<file path="src/rtl/wb_sched.sv">
// Writeback scheduler and register scoreboard for the S1 decode stage: shares the
// single register-file write port between ALU and load writeback and stalls decode on hazards.
module wb_sched #(
    parameter int DATA_W       = 32,
    parameter int STARVE_LIMIT = 4
) (
    input  logic              clk,
    input  logic              async_rst_n,
    input  logic              clk_en,
    input  logic              dec_valid,
    input  logic [4:0]        dec_rs1,
    input  logic [4:0]        dec_rs2,
    input  logic [4:0]        dec_rd,
    input  logic              dec_rd_we,
    output logic              dec_stall,
    input  logic              alu_wb_valid,
    input  logic [4:0]        alu_wb_rd,
    input  logic [DATA_W-1:0] alu_wb_data,
    input  logic              mem_wb_valid,
    input  logic [4:0]        mem_wb_rd,
    input  logic [DATA_W-1:0] mem_wb_data,
    output logic              mem_wb_ready,
    output logic              reg_we,
    output logic [4:0]        rd_addr,
    output logic [DATA_W-1:0] reg_din,
    output logic [31:0]       pending
);

    localparam int CNT_W = $clog2(STARVE_LIMIT + 1);

    logic              buf_full;
    logic [4:0]        buf_rd;
    logic [DATA_W-1:0] buf_data;
    logic [CNT_W-1:0]  starve_cnt;

    logic              force_bubble;
    logic              hazard;
    logic              issue;
    logic              port_valid;
    logic [4:0]        port_rd;
    logic [DATA_W-1:0] port_data;
    logic              mem_accept;
    logic              buf_fill;
    logic              buf_drain;
    logic [31:0]       set_mask;
    logic [31:0]       clr_mask;

    assign force_bubble = (starve_cnt == CNT_W'(STARVE_LIMIT));
    assign hazard       = dec_valid & (pending[dec_rs1] | pending[dec_rs2] |
                                       (dec_rd_we & pending[dec_rd]));
    // No commit bypass: a dependent instruction waits for the registered clear.
    assign dec_stall    = hazard | force_bubble | ~clk_en;
    assign issue        = dec_valid & ~dec_stall & clk_en;

    assign mem_wb_ready = clk_en & ~buf_full;
    assign mem_accept   = mem_wb_valid & mem_wb_ready;
    assign buf_fill     = mem_accept & alu_wb_valid;
    assign buf_drain    = clk_en & buf_full & ~alu_wb_valid;

    // Fixed priority: ALU cannot be back-pressured, so the held load yields to it.
    always_comb begin
        port_valid = 1'b0;
        port_rd    = '0;
        port_data  = '0;
        if (clk_en && async_rst_n) begin
            if (alu_wb_valid) begin
                port_valid = 1'b1;
                port_rd    = alu_wb_rd;
                port_data  = alu_wb_data;
            end else if (buf_full) begin
                port_valid = 1'b1;
                port_rd    = buf_rd;
                port_data  = buf_data;
            end else if (mem_wb_valid) begin
                port_valid = 1'b1;
                port_rd    = mem_wb_rd;
                port_data  = mem_wb_data;
            end
        end
    end

    assign reg_we  = port_valid & (port_rd != 5'd0);
    assign rd_addr = port_rd;
    assign reg_din = port_data;

    assign set_mask = (issue && dec_rd_we && dec_rd != 5'd0) ? (32'd1 << dec_rd) : 32'd0;
    assign clr_mask = reg_we ? (32'd1 << rd_addr) : 32'd0;

    always_ff @(posedge clk or negedge async_rst_n) begin
        if (!async_rst_n) begin
            pending    <= '0;
            buf_full   <= 1'b0;
            starve_cnt <= '0;
        end else if (clk_en) begin
            pending <= (pending & ~clr_mask) | set_mask;
            if (buf_fill) begin
                buf_full <= 1'b1;
            end else if (buf_drain) begin
                buf_full <= 1'b0;
            end
            if (buf_drain) begin
                starve_cnt <= '0;
            end else if (buf_full && alu_wb_valid && !force_bubble) begin
                starve_cnt <= starve_cnt + CNT_W'(1);
            end
        end
    end

    always_ff @(posedge clk) begin
        if (clk_en && buf_fill) begin
            buf_rd   <= mem_wb_rd;
            buf_data <= mem_wb_data;
        end
    end

endmodule

</file>
<file path="config.mk">
export PLATFORM = asap7
export DESIGN_NAME = wb_sched
export DESIGN_NICKNAME = d
export VERILOG_FILES = /design/src/rtl/wb_sched.sv
export SDC_FILE = /design/constraint.sdc
export NUM_CORES = 1
export LEC_CHECK = 0
export ABC_CLOCK_PERIOD_IN_PS = 540
export BUFFER_PORTS_ARGS = -buffer_cell BUFx4_ASAP7_75t_R
export CAP_MARGIN = 0
export CELL_PAD_IN_SITES_DETAIL_PLACEMENT = 0
export CELL_PAD_IN_SITES_GLOBAL_PLACEMENT = 1
export CORE_ASPECT_RATIO = 1.5
export CORE_UTILIZATION = 40
export CORNER = TC
export CTS_CLUSTER_SIZE = 8
export DETAILED_ROUTE_END_ITERATION = 10
export GPL_TIMING_DRIVEN = 0
export PLACE_DENSITY_LB_ADDON = 0.3
export SETUP_SLACK_MARGIN = 2.0
export SYNTH_ARGS = -nofsm -noshare
export SYNTH_HDL_FRONTEND = slang
export SYNTH_SLANG_ARGS = --single-unit
</file>
<file path="constraint.sdc">
# times in ps, capacitances in fF
create_clock -name clk -period 540 [get_ports clk]
set_clock_uncertainty 15 [all_clocks]
set_input_delay 108 -clock clk [delete_from_list [all_inputs] [get_ports clk]]
set_output_delay 108 -clock clk [all_outputs]
set_load 5 [all_outputs]
</file>
==> metrics.md <==
| Metric | Value |
|---|---|
| Setup-failing EPs final | 0 |
| CP arrival | ~400 ps |
| RSZ-0062 raised after global routing | false |
| Slew HR | 63.7% |
| # IOs | 168 |
| Commonest non-fill, non-tap cells in the layout | BUFx4, INVx1, AO21x1, OA211x2, NAND2x1 |
| Final hold slack | 36.8 ps |
| # port buffers | 163 |
| CP Max Fanout | 36 |
| Synth Register Bits | 72 |
| CP required | 417 ps |
| Core Region | 190 µm² |
| Class of the worst hold path | in -> async |
| DR WL/cell | between 2 and 2.5 µm |
| Final hold violations | 0 |
| Die X | 13.4 µm |
| Critical path's largest stage delay | 47 ps |
| CTS buffer count | 9 |
| Kind of critical path | in -> out |
| RD Place Congestion | 0.568 |
| Register area | 24.1 µm² |
| Ant diodes | 0 |
| DR vias/cell | 7.01 |
| P per Cell Area | 6110 nW/µm² |
| CP delay by family, top | buffers and inverters |
| WL final | ~2.3 mm |
| Hold buffers post-CTS | 0 |
| Critical Path Start Type | input port |
| Peak supply drop | ~1.8 mV |
| Most common cell after layout, fill and taps aside | BUFx4 |
| Overflow after GRT | 0 |
| Fmax | around 1900 MHz |
| H-tree depth | 3 |
| Vias | 6,961 |
| Reg clk slew, reported paths | 23 ps |
| Post-route DRC | 0 |
| Fin crit period | 521 ps |
| Pre-Repair DR Iteration Count | 4 |
| CTS tree | done |
| Die ar. | 255 µm² |
| First-pass GRT wire length | between 3 and 4 mm |
| # Post-CTS Setup Buffers | 0 |
| Worst slew pin tran | about 120 ps |
| Maximum number of pins on one net before global-route repair | 37 |
| Chip height | 19.1 µm |
| Post-route setup TNS | 0 ps |
| CTS Sinks | 72 |
| Slew Viols, Final | 0 |
| Status | finished, final reports clean |
| Filler Cells Inserted | 1,099 |
| Post-synthesis cell type count | 34 |
| ANT nets after route | 0 |
| Worst skew pair latency | ~65 ps |
| Worst-path cell chain | BUFx4 -> AND2x2 -> BUFx2 -> OA211x2 -> BUFx2 -> OR5x1 -> BUFx4 |
| Clock Tree Buf Depth | 2 |
| Cell Area, Synth | 77.6 µm² |
| Fin nets | 960 |
| Initial DRC Count | 186 |
| Crit. End Element | primary output |
| Avg Cell Area, Syn | 0.118 µm² |
| Row count | 62 |
| Syn-to-layout area delta | 30.3% |
| Mapped Cells | 656 |
| Slowest CP cell | OR5x1 |
| Buf/Inv on CP | 4 |
| Max-Cap Viols | 0 |
| Ys Warns | 1 |
| Number of gates resized after CTS | 0 |
| Hpwl dp | 1.90 mm |
| Initial Util | around two fifths |
| Tot GR Track Use | between 10% and 20% |
| Sequential element share of the synthesized area | between 30 and 40% |
| Area of the multi-input gates | ~45 µm² |
| Clk root buf | BUFx4 |
| Layout cell share with drive strength beyond 1 | 39.1% |
| Vias in the first global route | 6,781 |
| Final critical-path share of the clock period | around 97% |
| Leak | roughly 86 nW |
[cell usage after synthesis]
| cell | n | share of area (%) |
|---|---|---|
| AND2x2 | 21 | 2.4 |
| AND3x1 | 28 | 3.2 |
| AND4x1 | 1 | 0.13 |
| AO21x1 | 84 | 9.5 |
| AO221x1 | 39 | 7.3 |
| AO22x1 | 1 | 0.17 |
| AO31x2 | 1 | 0.30 |
| AO32x1 | 1 | 0.15 |
| AOI211x1 | 1 | 0.23 |
| AOI21x1 | 1 | 0.15 |
| AOI221x1 | 2 | 0.53 |
| BUFx12f | 3 | 1.0 |
| BUFx2 | 44 | 4.1 |
| BUFx3 | 2 | 0.23 |
| BUFx4f | 2 | 0.30 |
| BUFx6f | 2 | 0.38 |
| DFFASRHQNx1 | 35 | 17 |
| DFFHQNx1 | 37 | 14 |
| INVx1 | 93 | 5.2 |
| INVx2 | 1 | 0.075 |
| NAND2x1 | 63 | 7.1 |
| NOR2x1 | 46 | 5.2 |
| OA211x2 | 69 | 10 |
| OA21x2 | 12 | 1.6 |
| OA22x2 | 1 | 0.19 |
| OA31x2 | 2 | 0.56 |
| OA33x2 | 1 | 0.19 |
| OAI21x1 | 32 | 4.8 |
| OAI22x1 | 2 | 0.38 |
| OR3x1 | 19 | 2.1 |
| OR4x1 | 6 | 0.79 |
| OR5x1 | 2 | 0.30 |
| TIEHIx1 | 1 | 0.056 |
| TIELOx1 | 1 | 0.056 |
[cell type report]
type | instances | share of cell area [%]
flip-flops and latches | 72 | 23.8
clock inverters | 1 | 0.0865
well taps | 124 | 3.57
repair buffers | 163 | 16.4
multi-input cells | 435 | 44.1
clock buffers | 15 | 1.70
plain buffers | 53 | 4.64
inverters | 94 | 4.08
tie cells | 36 | 1.56
[layer usage]
layer	vias to the layer above	wire length (µm)	GRT usage, %	share of wire, %
M5	0	101	3.50	4.4
M4	90	239	4.92	10
M2	3722	711	19.2	31
M3	467	1250	24.9	54
M6	0	0	0	0
M1	2682	-	-	-
M7	-	0	0	0
[through the flow]
stage / cell area (µm²) / utilization, % / setup WS (ps) / cells / total power (W)
after detailed placement: 99.4 / 52.4 / 28.0 / 977 / 0.000511
after global routing: 101 / 53.3 / 12.4 / 993 / 0.000638
final: 101 / 53.3 / 18.7 / 993 / 0.000619
after global placement: 99.4 / 52.4 / 27.8 / 977 / 0.000507
after floorplan: 79.1 / - / 102 / 690 / 0.000431
after CTS: 101 / 53.3 / 27.2 / 993 / 0.000620
[where the power goes]
part,internal [W],total (W),switching [W]
Clock,0.0000577,0.000113,0.0000557
Combinational,0.000132,0.000261,0.000130
Sequential,0.000208,0.000244,0.0000361
[worst paths after layout]
check | cells after the start | to | startpoint | slack, ps
setup / recovery | 7 | reg_we | async_rst_n | 19
hold / removal | 1 | pending[17] | async_rst_n | 37
setup reg to reg | 9 | pending[25] | pending[8] | 165
hold reg to reg | 2 | pending[28] | pending[28] | 53
max in group asynchronous | 1 | pending[4] | async_rst_n | 434
min in group clk | 2 | pending[28] | pending[28] | 53
[cell families after synthesis]
family	Yosys count	synth area share, %
AO/OA/AOI/OAI	249	36.4
buffers and inverters	147	11.4
flip-flops	72	31.0
other	2	0.113
AND/OR/NAND/NOR	186	21.2
[state kept, by name, summed over array words and instances (netlist names)]
| signal | cells |
|---|---|
| buf_data | 32 |
| buf_full | 1 |
| buf_rd | 5 |
| pending | 31 |
| starve_cnt | 3 |
[worst register-to-register path: cells and delay by family, from the launching register on]
kind | cells | stage delay, ps
AOI/OAI and AO/OA | 4 | 118
and+or+nand+nor | 2 | 83
DFF | 1 | 71
buffers and inverters | 3 | 70
(Power assumes the default switching activity.)
